===== src/rtl/gb_joypad_pkg.sv =====
// Shared constants and types for the Game Boy joypad (P1 register) reader.
package gb_joypad_pkg;

   localparam logic [15:0] P1_ADDR  = 16'hFF00;
   localparam logic [7:0]  P1_RESET = 8'hCF;

   typedef enum logic [2:0] {
      RIGHT  = 3'd0,
      LEFT   = 3'd1,
      UP     = 3'd2,
      DOWN   = 3'd3,
      A      = 3'd4,
      B      = 3'd5,
      SELECT = 3'd6,
      START  = 3'd7
   } joy_btn_t;

   typedef enum logic [0:0] {
      DEB_STABLE  = 1'b0,
      DEB_PENDING = 1'b1
   } deb_state_t;

endpackage


===== src/rtl/gb_debounce.sv =====
// One button: a reset-to-released synchroniser chain followed by a
// counter-based debouncer; the stable output only follows a persistent change.
module gb_debounce
   import gb_joypad_pkg::*;
#(
   parameter int DEBOUNCE_CYCLES = 16384,
   parameter int SYNC_STAGES     = 2
) (
   input  logic i_clk,
   input  logic i_rst,
   input  logic i_raw_n,
   output logic o_stable_n
);

   localparam int CW = (DEBOUNCE_CYCLES > 1) ? $clog2(DEBOUNCE_CYCLES) : 1;
   localparam logic [CW-1:0] CNT_MAX = CW'(DEBOUNCE_CYCLES - 1);

   logic [SYNC_STAGES-1:0] r_sync;
   deb_state_t             r_state;
   deb_state_t             w_state_nxt;
   logic [CW-1:0]          r_cnt;
   logic [CW-1:0]          w_cnt_nxt;
   logic                   r_stable;
   logic                   w_stable_nxt;
   logic                   w_sync;

   assign w_sync     = r_sync[SYNC_STAGES-1];
   assign o_stable_n = r_stable;

   // Synchroniser chain for the asynchronous pin.
   always_ff @(posedge i_clk) begin
      if (i_rst) begin
         r_sync <= {SYNC_STAGES{1'b1}};
      end else begin
         r_sync <= {r_sync[SYNC_STAGES-2:0], i_raw_n};
      end
   end

   // Debounce state, counter and stable value registers.
   always_ff @(posedge i_clk) begin
      if (i_rst) begin
         r_state  <= DEB_STABLE;
         r_cnt    <= CW'(0);
         r_stable <= 1'b1;
      end else begin
         r_state  <= w_state_nxt;
         r_cnt    <= w_cnt_nxt;
         r_stable <= w_stable_nxt;
      end
   end

   // Next-state logic: any return to the stable level restarts the count.
   always_comb begin
      w_state_nxt  = r_state;
      w_cnt_nxt    = r_cnt;
      w_stable_nxt = r_stable;
      case (r_state)
         DEB_STABLE: begin
            if (w_sync != r_stable) begin
               w_state_nxt = DEB_PENDING;
               w_cnt_nxt   = CW'(1);
            end else begin
               w_state_nxt = DEB_STABLE;
               w_cnt_nxt   = CW'(0);
            end
         end
         DEB_PENDING: begin
            if (w_sync == r_stable) begin
               w_state_nxt = DEB_STABLE;
               w_cnt_nxt   = CW'(0);
            end else if (r_cnt == CNT_MAX) begin
               w_state_nxt  = DEB_STABLE;
               w_cnt_nxt    = CW'(0);
               w_stable_nxt = w_sync;
            end else begin
               w_state_nxt = DEB_PENDING;
               w_cnt_nxt   = r_cnt + CW'(1);
            end
         end
         default: begin
            w_state_nxt = DEB_STABLE;
            w_cnt_nxt   = CW'(0);
         end
      endcase
   end

endmodule


===== src/rtl/gb_joypad_ctrl.sv =====
// P1 (0xFF00) joypad register: debounced buttons, P14/P15 row select,
// registered read data and a falling-edge joypad interrupt pulse.
module gb_joypad_ctrl
   import gb_joypad_pkg::*;
#(
   parameter int DEBOUNCE_CYCLES = 16384,
   parameter int SYNC_STAGES     = 2
) (
   input  logic       cpu_clk,
   input  logic       rst,
   input  logic       joypad_up,
   input  logic       joypad_down,
   input  logic       joypad_left,
   input  logic       joypad_right,
   input  logic       joypad_a,
   input  logic       joypad_b,
   input  logic       joypad_select,
   input  logic       joypad_start,
   input  logic       p1_sel,
   input  logic       wr_en,
   input  logic       rd_en,
   input  logic [7:0] wdata,
   output logic [7:0] rdata,
   output logic       irq_joypad
);

   logic [7:0] w_raw;
   logic [7:0] w_stable;
   logic [1:0] r_sel;
   logic [3:0] w_nibble;
   logic [3:0] r_nibble_q;
   logic [7:0] r_rdata;
   logic       r_irq;
   logic       w_wr_hit;
   logic       w_rd_hit;
   logic       w_unused_wdata;

   assign w_raw[RIGHT]  = joypad_right;
   assign w_raw[LEFT]   = joypad_left;
   assign w_raw[UP]     = joypad_up;
   assign w_raw[DOWN]   = joypad_down;
   assign w_raw[A]      = joypad_a;
   assign w_raw[B]      = joypad_b;
   assign w_raw[SELECT] = joypad_select;
   assign w_raw[START]  = joypad_start;

   for (genvar g = 0; g < 8; g++) begin : g_btn
      gb_debounce #(
         .DEBOUNCE_CYCLES(DEBOUNCE_CYCLES),
         .SYNC_STAGES    (SYNC_STAGES)
      ) u_deb (
         .i_clk     (cpu_clk),
         .i_rst     (rst),
         .i_raw_n   (w_raw[g]),
         .o_stable_n(w_stable[g])
      );
   end

   assign w_wr_hit       = p1_sel & wr_en;
   assign w_rd_hit       = p1_sel & rd_en;
   assign w_unused_wdata = ^{wdata[7:6], wdata[3:0]};

   // Directions occupy stable[3:0], actions stable[7:4]; a 0 select bit exposes its row.
   assign w_nibble = (r_sel[0] ? 4'hF : w_stable[3:0]) &
                     (r_sel[1] ? 4'hF : w_stable[7:4]);

   assign rdata      = r_rdata;
   assign irq_joypad = r_irq;

   // Row-select register {P15,P14}.
   always_ff @(posedge cpu_clk) begin
      if (rst) begin
         r_sel <= 2'b00;
      end else if (w_wr_hit) begin
         r_sel <= wdata[5:4];
      end else begin
         r_sel <= r_sel;
      end
   end

   // Read data captures the select bits as they were before a same-cycle write.
   always_ff @(posedge cpu_clk) begin
      if (rst) begin
         r_rdata <= 8'hFF;
      end else if (w_rd_hit) begin
         r_rdata <= {2'b11, r_sel, w_nibble};
      end else begin
         r_rdata <= r_rdata;
      end
   end

   // Interrupt on any 1->0 nibble transition, including one exposed by a select write.
   always_ff @(posedge cpu_clk) begin
      if (rst) begin
         r_nibble_q <= 4'hF;
         r_irq      <= 1'b0;
      end else begin
         r_nibble_q <= w_nibble;
         r_irq      <= |(r_nibble_q & ~w_nibble);
      end
   end

endmodule

===== config.mk =====
export PLATFORM = ihp-sg13g2
export DESIGN_NAME = gb_joypad_ctrl
export DESIGN_NICKNAME = d
export VERILOG_FILES = /design/src/rtl/gb_joypad_pkg.sv /design/src/rtl/gb_debounce.sv /design/src/rtl/gb_joypad_ctrl.sv
export SDC_FILE = /design/constraint.sdc
export NUM_CORES = 1
export LEC_CHECK = 0
export BUFFER_PORTS_ARGS = -buffer_cell sg13g2_buf_4
export CELL_PAD_IN_SITES_DETAIL_PLACEMENT = 1
export CELL_PAD_IN_SITES_GLOBAL_PLACEMENT = 2
export CORE_MARGIN = 30
export CORE_UTILIZATION = 44
export CTS_BUF_LIST = sg13g2_buf_8
export CTS_CLUSTER_DIAMETER = 30
export DETAILED_ROUTE_END_ITERATION = 12
export GPL_ROUTABILITY_DRIVEN = 0
export GPL_TIMING_DRIVEN = 0
export MAX_ROUTING_LAYER = Metal4
export PLACE_DENSITY_LB_ADDON = 0.1
export SETUP_SLACK_MARGIN = 0.5
export SYNTH_ARGS = -nofsm -noshare
export SYNTH_HDL_FRONTEND = slang
export SYNTH_SLANG_ARGS = --single-unit

===== constraint.sdc =====
create_clock -name cpu_clk -period 1.2 [get_ports cpu_clk]
set_input_delay 0.36 -clock cpu_clk [delete_from_list [all_inputs] [get_ports cpu_clk]]
set_output_delay 0.36 -clock cpu_clk [all_outputs]
set_load 0.03 [all_outputs]

==> out/results.ini, run 1 <==
[floorplanning]
coreArea_um2=29500
rows=45
taps=0
boundaryPins=30
die_h_um=234
die_w_um=234
die_area_um2=54700
initial_core_util_pct=45.2

[timing]
skew_ps=6.09
final-max-slew-violation-count=0
tightest_slew_ps=228
setup_viol=0
finalHoldViolations=0
drv_fanout=1
layout_min_cycle_time_ps=1120
grt_setup_unrepaired=yes
fin_worst_hold_slack_ps=237
tns_ps=0
relSlewSlack_pct=90.9
finalCritPeriodShare_pct=93.7
fmax_mhz=890

[layout]
multi_input_area_um2=5740
final_cell_mix=159 x tiehi, 105 x buf_8, 95 x dfrbpq_1
nFillCells=1773
layout-drive-gt1-share_pct=33.3
final_util_pct=65.4
fin_area_um2=19300
seq_area_um2=7800
final_common_cell=tiehi
syn_to_final_growth_pct=44.8
n_antenna_cell=0
layout.nets=1133

[synth]
synth_ff_type=dfrbpq_1
synth_cell_type_count=30
syn_inst=727
avgSynthCellArea_um2=18.3
ys_warn_count=1
synth.area.top_cells=dfrbpq_1 58%, xnor2_1 6.6%, nor2_1 5.9%
synth-seq-area-share_pct=57.8
syn_area_um2=13300
synth.largest_area_cell=dfrbpq_1
synth_top_area_share_pct=57.8
yosys_register_bits=157

[setup_path]
start_kind=flip-flop
cp.arrival_ps=1310
rr_startpoint=g_btn[2].u_deb.r_cnt[0]
end_kind=flip-flop
reg2regPathDepth=6
reg2reg_to=g_btn[2].u_deb.o_stable_n
r2r_setup_slack_ps=80
crit_start=g_btn[2].u_deb.r_cnt[0]
path_class=flip-flop to flip-flop
cp_cell_sequence=nand4_1, buf_4, buf_8, nor4_2, nand3_1, mux2_1
path_max_fanout=3
crit_slowest_cell=nor4_2
critPathMaxStageDelay_ps=190
crit_required_ps=1380

[pwr]
leakage_nw=666
power_w=0.0120
powerDensity_nw_per_um2=622
ir_drop_mv=5.80

[drt]
via_per_inst=5.16
ant_nets=0
dr_total_vias=5766
drt-initial-drc-count=201
drtPass1Iterations=4
detail_route.wl_per_cell_um=22.9
drc=0
drt_wl_total_um=25600

[clock_network]
cts-root-buf=buf_8
cts.sinks=157
hold_buffers=0
h-tree-depth=5
clk_latency_ps=300
cts_tree=built
clkTransAtPathRegs_ps=20
cts_max_path_buffers=3
cts_made_buffers=49

[global_route]
grt_pass1_vias=6168
grt_first_pass_wirelength_um=39900
grt.total_usage_pct=8.47
antenna_found_initial=0
grt_max_degree=17
gr-total-overflow=0

[job]
maxCapViolations=0

[hold_path]
holdPathStages=3
hold_path_end=r_sel[0]
min_path_type=input port to flip-flop
hold_start=wdata[4]

[outcome]
status=finished with violations
violations=max-fanout violations

[place]
dp_hpwl_um=16000
dpl_cell_area_um2=15600
portBuffers=20

[metal layers]
metal / GRT usage, % / up-vias / wire length (µm)
Metal5: - / - / 0
Metal4: 0.0319 / 0 / 199
Metal3: 8.56 / 29 / 9480
Metal2: 16.8 / 2562 / 15900
Metal1: - / 3175 / -
[power breakdown]
part | internal (W) | total (W) | switching, W
clock network | 0.00300 | 0.00460 | 0.00160
logic | 0.000158 | 0.000328 | 0.000170
registers | 0.00704 | 0.00706 | 0.0000237
[layout make-up]
class,instances,share of cell area [%]
clock inverters,8,0.226
tie cells,159,5.98
multi-input cells,498,29.7
clock buffers,49,5.99
plain buffers,48,4.96
repair buffers,176,11.8
inverters,23,0.809
flip-flops and latches,157,40.5
[metrics by stage]
step / setup WS (ps) / instances
finish: 76.0 / 1118
global route: -11.0 / 1118
CTS: 71.3 / 1087
detailed placement: -304 / 919
global placement: 45.6 / 905
floorplan: 180 / 885
[synthesized netlist by cell type (5+ instances only)]
master    instances
a21o_1            6
a21oi_1          25
and2_1            5
and4_1            6
buf_1            34
buf_2            10
dfrbpq_1        157
inv_1            23
nand2_1          51
nand3_1          40
nand4_1          32
nor2_1          108
nor3_1           18
nor4_1           20
o21ai_1          20
or2_1            37
or3_1            11
xnor2_1          61
xor2_1           38
[flip-flops by register name (all words and copies together) (netlist names)]
register	flops
g_btn.u_deb.r_cnt	112
g_btn.u_deb.r_sync	16
g_btn.u_deb.o_stable_n	8
g_btn.u_deb.r_state	8
rdata	6
r_nibble_q	4
r_sel	2
irq_joypad	1
[timing repair]
item                                   4_1_cts  5_1_grt
setup buffers                              111       31
gates resized for setup                    183       64
endpoints found under the hold margin        0        0
pin swaps                                  113       72
setup endpoints to repair                  141      138
[worst max-delay path: cells and delay by family, from the launching register on]
family	cells	cell delay, ps
AND/OR/NAND/NOR	3	490
buffers and inverters	2	170
multiplexers	1	170
flip-flops	1	180
[how the worst max path moves through the flow]
| stage | end | slack, ps | cells past startpoint |
|---|---|---|---|
| 6_report | g_btn[2].u_deb.o_stable_n | 80 | 6 |
| 5_1_grt | g_btn[2].u_deb.o_stable_n | -10 | 5 |
| 4_1_cts | g_btn[2].u_deb.o_stable_n | 70 | 6 |
| 3_5_place_dp | g_btn[4].u_deb.r_cnt[10] | -300 | 9 |
| 3_3_place_gp | g_btn[2].u_deb.o_stable_n | 50 | 5 |
| 2_1_floorplan | g_btn[2].u_deb.o_stable_n | 180 | 5 |
[kinds of logic (layout without fill, tap and decap cells)]
kind of cell,count (synthesis),in the layout,synth area share (%)
DFF,157,157,57.8
and+or+nand+nor,342,342,22.9
muxes,4,4,0.545
buffers and inverters,71,304,4.11
xor gates and xnor gates,99,99,10.8
other,1,159,0.0545
AOI/OAI and AO/OA,53,53,3.80
(Power assumes the default switching activity.)
==> run 2: changes to the inputs <==
CORE_MARGIN = 22   (was 30)
==> out/results.ini, run 2 (synthesized netlist as in run 1, its figures left out) <==
[floorplanning]
coreArea_um2=29600  ; was 29500 µm²
taps=0  ; unchanged
boundaryPins=30  ; unchanged
rows=45  ; unchanged
die_h_um=218  ; was 234 µm
die_area_um2=47500  ; was 54700 µm²
die_w_um=218  ; was 234 µm
initial_core_util_pct=45.1  ; was 45.2%

[drt]
via_per_inst=5.29  ; was 5.16
drt-initial-drc-count=311  ; was 201
drc=0  ; unchanged
drt_wl_total_um=28200  ; was 25600 µm
wl_metal2_um=17800  ; was 15900 µm
detail_route.wl_per_cell_um=24.4  ; was 22.9 µm
drtPass1Iterations=4  ; unchanged
dr_total_vias=6124  ; was 5766
dr_wl_metal3_um=9990  ; was 9480 µm
dr_wl_metal4_um=437  ; was 199 µm
ant_nets=0  ; unchanged
top_layer=Metal4  ; unchanged

[setup_path]
reg2reg_to=g_btn[5].u_deb.r_cnt[13]  ; was g_btn[2].u_deb.o_stable_n
worst-path-buf-inv=4  ; was 2
crit_path_frequent_cell=buf_8
end_kind=flip-flop  ; unchanged
reg2regPathDepth=8  ; was 6
path_max_fanout=7  ; was 3
cp_cell_sequence=buf_8, and4_1, buf_8, nand4_1, buf_2, buf_1, o21ai_1, a21oi_1  ; was nand4_1, buf_4, buf_8, nor4_2, nand3_1, mux2_1
crit_required_ps=1390  ; was 1380 ps
path_class=flip-flop to flip-flop  ; unchanged
critPathMaxStageDelay_ps=190  ; about the same
start_kind=flip-flop  ; unchanged
cp.depth=8  ; was 6
r2r_setup_slack_ps=50  ; was 80 ps
cp.arrival_ps=1340  ; was 1310 ps
crit_slowest_cell=dfrbpq_1  ; was nor4_2
rr_startpoint=g_btn[5].u_deb.r_cnt[0]  ; was g_btn[2].u_deb.r_cnt[0]
crit_family=buffers and inverters  ; was simple AND/OR/NAND/NOR gates

[pwr]
seq_power_share_pct=58.6  ; was 58.9%
powerDensity_nw_per_um2=603  ; was 622 nW/µm²
leakage_nw=623  ; was 666 nW
p_comb_share_pct=2.9  ; was 2.7%
ir_drop_mv=6.91  ; was 5.80 mV
netSwitchingFraction_pct=15.3  ; was 14.9%
p_int_w=0.0102  ; about the same
switching_power_w=0.00185  ; was 0.00179 W
clkPwrFrac_pct=38.6  ; was 38.4%

[job]
maxCapViolations=0  ; unchanged

[clock_network]
clk_latency_ps=310  ; was 300 ps
cts.sinks=157  ; unchanged
cts-root-buf=buf_8  ; unchanged
cts_made_buffers=49  ; unchanged
clkTransAtPathRegs_ps=30  ; was 20 ps
h-tree-depth=5  ; unchanged
cts_max_path_buffers=3  ; unchanged
hold_buffers=0  ; unchanged
cts_tree=built  ; unchanged

[layout]
largest_reg_flops=112  ; unchanged
final_util_pct=67.6  ; was 65.4%
reg_top3=g_btn.u_deb.r_cnt (112), g_btn.u_deb.r_sync (16)  ; unchanged
final_cell_mix=159 x tiehi, 116 x buf_1, 113 x buf_8  ; was 159 x tiehi, 105 x buf_8, 95 x dfrbpq_1
final_common_cell=tiehi  ; unchanged
regMostFlops=g_btn.u_deb.r_cnt  ; unchanged
syn_to_final_growth_pct=50.1  ; was 44.8%
n_antenna_cell=0  ; unchanged
fin_area_um2=20000  ; was 19300 µm²
layout.nets=1174  ; was 1133
layout-drive-gt1-share_pct=34.7  ; was 33.3%

[timing]
setup_viol=0  ; unchanged
final-max-slew-violation-count=0  ; unchanged
relSlewSlack_pct=91.0  ; was 90.9%
setup_ws_ps=53.2  ; was 76.0 ps
finalHoldViolations=0  ; unchanged
fmax_mhz=872  ; was 890 MHz
finalCritPeriodShare_pct=95.6  ; was 93.7%
layout_min_cycle_time_ps=1150  ; was 1120 ps
grt_setup_unrepaired=yes  ; unchanged
tns_ps=0  ; unchanged
drv_fanout=1  ; unchanged
skew_ps=15.9  ; was 6.09 ps
tightest_slew_ps=225  ; was 228 ps

[outcome]
status=finished with violations  ; unchanged
violations=max-fanout violations  ; unchanged

[hold_path]
hold_path_end=g_btn[0].u_deb.r_sync[0]  ; was r_sel[0]
hold_start=joypad_right  ; was wdata[4]
min_path_type=input port to flip-flop  ; unchanged
holdPathStages=2  ; was 3

[place]
dp_hpwl_um=16400  ; was 16000 µm
dpl_cell_area_um2=15600  ; unchanged
pre_cts_ws_ps=-334  ; was -304 ps
portBuffers=20  ; unchanged

[global_route]
gr-total-overflow=0  ; unchanged
grt_max_degree=17  ; unchanged
grt_first_pass_wirelength_um=42000  ; was 39900 µm
grt.total_usage_pct=10.3  ; was 8.47%
grt_pass1_vias=6314  ; was 6168
antenna_found_initial=0  ; unchanged

## run 2: cell types whose count changed in the layout (fill, tap and decap cells not counted), moves of 2 or more
| cell | delta |
|---|---|
| buf_1 | +24 |
| nor2_1 | -9 |
| nor2_2 | +9 |
| buf_8 | +8 |
| buf_16 | +6 |
| a21oi_1 | -4 |
| a21oi_2 | +4 |
| buf_2 | +2 |
| dfrbpq_1 | +2 |
| dfrbpq_2 | -2 |
| inv_1 | -2 |
## run 2: area by class of cell
type,instances,area (µm²)
inverter,23,142
multi-input combinational,498,5790
tie,159,1150
sequential,157,7800
clock inverter,7,38.1
fill,1776,9570
timing repair buffer,217,2930
buffer,48,976
clock buffer,49,1160
## run 2: what timing repair did
item	4_1_cts	5_1_grt
resized for setup	192	95
pin swaps	107	105
setup buffers	117	66
setup endpoints to repair	150	139
gates cloned	0	0
## run 2: routing by layer
layer / global-route usage [%] / vias up
Metal5: - / -
Metal3: 9.88 / 76
Metal1: - / 3265
Metal4: 0 / 0
Metal2: 21.3 / 2783
## run 2: worst max-delay path by stage
stage / startpoint / endpoint
after floorplan: g_btn[2].u_deb.r_cnt[3] / g_btn[2].u_deb.o_stable_n
after global placement: g_btn[2].u_deb.r_cnt[3] / g_btn[2].u_deb.o_stable_n
after detailed placement: rst / g_btn[4].u_deb.r_cnt[8]
after CTS: g_btn[6].u_deb.r_cnt[0] / g_btn[6].u_deb.o_stable_n
after global routing: g_btn[5].u_deb.r_cnt[0] / g_btn[5].u_deb.r_cnt[11]
final: g_btn[5].u_deb.r_cnt[0] / g_btn[5].u_deb.r_cnt[13]
## run 2: power groups by stage
stage	Combinational [W]	Clock [W]	Sequential, W
final	0.000349	0.00465	0.00706
after detailed placement	0.000255	0	0.00710
after global routing	0.000381	0.00498	0.00706
after global placement	0.000243	0	0.00710
after floorplan	0.000168	0	0.00711
after CTS	0.000319	0.00467	0.00706
## run 2: per-stage QoR
step / power, W / hold WS (ps) / std cells
floorplan: 0.00727 / 265 / 885
global placement: 0.00735 / 274 / 905
detailed placement: 0.00736 / 278 / 919
CTS: 0.0120 / 221 / 1092
global route: 0.0124 / 185 / 1158
finish: 0.0121 / 232 / 1158
==> run 3: changes to the inputs <==
SETUP_SLACK_MARGIN = not set   (was 0.5)
==> out/results.ini, run 3 (synthesized netlist as in run 1, its figures left out) <==
[hold_path]
hold_path_end=g_btn[4].u_deb.r_sync[0]  ; was g_btn[0].u_deb.r_sync[0]
hold_start=joypad_a  ; was joypad_right
min_path_type=input port to flip-flop  ; unchanged
holdPathStages=2  ; unchanged

[pwr]
switching_power_w=0.00170  ; was 0.00185 W
power_w=0.0118  ; was 0.0121 W
netSwitchingFraction_pct=14.5  ; was 15.3%
p_comb_share_pct=1.8  ; was 2.9%
p_int_w=0.0101  ; was 0.0102 W
clkPwrFrac_pct=38.5  ; was 38.6%
seq_power_share_pct=59.7  ; was 58.6%
ir_drop_mv=13.8  ; was 6.91 mV
leakage_nw=806  ; was 623 nW
powerDensity_nw_per_um2=720  ; was 603 nW/µm²

[layout]
syn_to_final_growth_pct=23.0  ; was 50.1%
regMostFlops=g_btn.u_deb.r_cnt  ; unchanged
final_common_cell=tiehi  ; unchanged
reg_top3=g_btn.u_deb.r_cnt (112), g_btn.u_deb.r_sync (16)  ; unchanged
final_cells=999  ; was 1158
final_util_pct=55.4  ; was 67.6%
final_cell_mix=159 x tiehi, 148 x dfrbpq_1, 108 x nor2_1  ; was 159 x tiehi, 116 x buf_1, 113 x buf_8
layout-drive-gt1-share_pct=11.8  ; was 34.7%
n_antenna_cell=0  ; unchanged
layout.nets=1019  ; was 1174
largest_reg_flops=112  ; unchanged

[timing]
tightest_slew_ps=240  ; was 225 ps
layout_min_cycle_time_ps=1130  ; was 1150 ps
fin_worst_hold_slack_ps=238  ; was 232 ps
final-max-slew-violation-count=0  ; unchanged
setup_viol=0  ; unchanged
relSlewSlack_pct=90.4  ; was 91.0%
tns_ps=0  ; unchanged
fmax_mhz=887  ; was 872 MHz
finalCritPeriodShare_pct=93.9  ; was 95.6%
skew_ps=4.51  ; was 15.9 ps
finalHoldViolations=0  ; unchanged
drv_fanout=1  ; unchanged

[global_route]
grt_max_degree=17  ; unchanged
grt.total_usage_pct=8.46  ; was 10.3%
grt_first_pass_wirelength_um=35000  ; was 42000 µm
grt_pass1_vias=5739  ; was 6314
gr-total-overflow=0  ; unchanged
antenna_found_initial=0  ; unchanged

[place]
portBuffers=20  ; unchanged
dp_hpwl_um=15500  ; was 16400 µm
dp_cells=919  ; unchanged

[drt]
drc=0  ; unchanged
drt-initial-drc-count=185  ; was 311
detail_route.wl_per_cell_um=21.0  ; was 24.4 µm
ant_nets=0  ; unchanged
via_per_inst=5.23  ; was 5.29
drtPass1Iterations=4  ; unchanged
drt_wl_total_um=21000  ; was 28200 µm
dr_total_vias=5223  ; was 6124

[setup_path]
crit_slowest_cell=dfrbpq_2  ; was dfrbpq_1
start_kind=flip-flop  ; unchanged
critPathMaxStageDelay_ps=180  ; was 190 ps
end_kind=flip-flop  ; unchanged
path_max_fanout=5  ; was 7
path_class=flip-flop to flip-flop  ; unchanged
crit_start=g_btn[2].u_deb.r_cnt[0]  ; was g_btn[5].u_deb.r_cnt[0]
cp.arrival_ps=1310  ; was 1340 ps
reg2reg_to=g_btn[2].u_deb.o_stable_n  ; was g_btn[5].u_deb.r_cnt[13]
crit_required_ps=1380  ; was 1390 ps
cp_cell_sequence=nand4_1, buf_4, buf_8, nor4_2, nand3_1, mux2_1  ; was buf_8, and4_1, buf_8, nand4_1, buf_2, buf_1, o21ai_1, a21oi_1
rr_startpoint=g_btn[2].u_deb.r_cnt[0]  ; was g_btn[5].u_deb.r_cnt[0]
r2r_setup_slack_ps=70  ; was 50 ps
reg2regPathDepth=6  ; was 8

[floorplanning]
initial_core_util_pct=45.1  ; unchanged
taps=0  ; unchanged
rows=45  ; unchanged
die_w_um=218  ; unchanged
die_h_um=218  ; unchanged
coreArea_um2=29600  ; unchanged
boundaryPins=30  ; unchanged
die_area_um2=47500  ; unchanged

[clock_network]
cts.sinks=157  ; unchanged
h-tree-depth=5  ; unchanged
cts_tree=built  ; unchanged
clkTransAtPathRegs_ps=20  ; was 30 ps
cts_made_buffers=49  ; unchanged
cts_max_path_buffers=3  ; unchanged
clk_latency_ps=300  ; was 310 ps
cts-root-buf=buf_8  ; unchanged

[outcome]
status=finished with violations  ; unchanged
violations=max-fanout violations  ; unchanged

[job]
maxCapViolations=0  ; unchanged

-- run 3: changes by cell type in the layout (fill, tap and decap cells not counted), sizes merged --
cell	delta
buf	-155
inv	-4
-- run 3: worst max-delay path by stage --
stage	end	slack [ps]	cells past startpoint
finish	g_btn[2].u_deb.o_stable_n	70	6
global route	g_btn[6].u_deb.o_stable_n	-10	6
CTS	g_btn[0].u_deb.r_cnt[11]	1	6
detailed placement	g_btn[4].u_deb.r_cnt[11]	-520	9
global placement	g_btn[4].u_deb.r_cnt[6]	-200	7
floorplan	g_btn[0].u_deb.r_cnt[10]	80	7
-- run 3: cell type report --
| type | count | area [µm²] |
|---|---|---|
| fillers | 1919 | 13200 |
| flip-flops and latches | 157 | 7710 |
| multi-input cells | 498 | 5120 |
| clock buffers | 49 | 1160 |
| tie cells | 159 | 1150 |
| repair buffers | 65 | 679 |
| plain buffers | 45 | 412 |
| inverters | 23 | 131 |
| clock inverters | 3 | 16.3 |
-- run 3: through the flow --
step / worst slack, ps / cell area, µm²
2_1_floorplan: 78.3 / 14500
4_1_cts: 1.07 / 16100
5_1_grt: -10.8 / 16400
6_report: 73.2 / 16400
3_3_place_gp: -203 / 14800
3_5_place_dp: -518 / 14900
-- run 3: repair_timing --
action | 4_1_cts | 5_1_grt
setup buffers | 6 | 25
pin swaps | 5 | 13
endpoints found under the setup margin | 26 | 64
hold buffers | 0 | 0
gates resized for setup | 12 | 21
-- run 3: metal layers --
| layer | GRT usage (%) | wire length (µm) | up-vias |
|---|---|---|---|
| Metal5 | - | 0 | - |
| Metal4 | 0 | 101 | 0 |
| Metal3 | 8.79 | 8150 | 26 |
| Metal2 | 16.5 | 12700 | 2258 |
| Metal1 | - | - | 2939 |
-- run 3: critical path, delay by kind of cell, from the launching register on --
kind                   cells  cell delay [ps]
and+or+nand+nor            3              480
buffers and inverters      2              180
muxes                      1              160
DFF                        1              180
-- run 3: power groups by stage --
stage	Sequential (W)	Clock, W	Combinational [W]
floorplan	0.00710	0	0.000118
global placement	0.00710	0	0.000189
detailed placement	0.00710	0	0.000197
CTS	0.00704	0.00463	0.000199
global route	0.00705	0.00486	0.000240
finish	0.00705	0.00454	0.000210
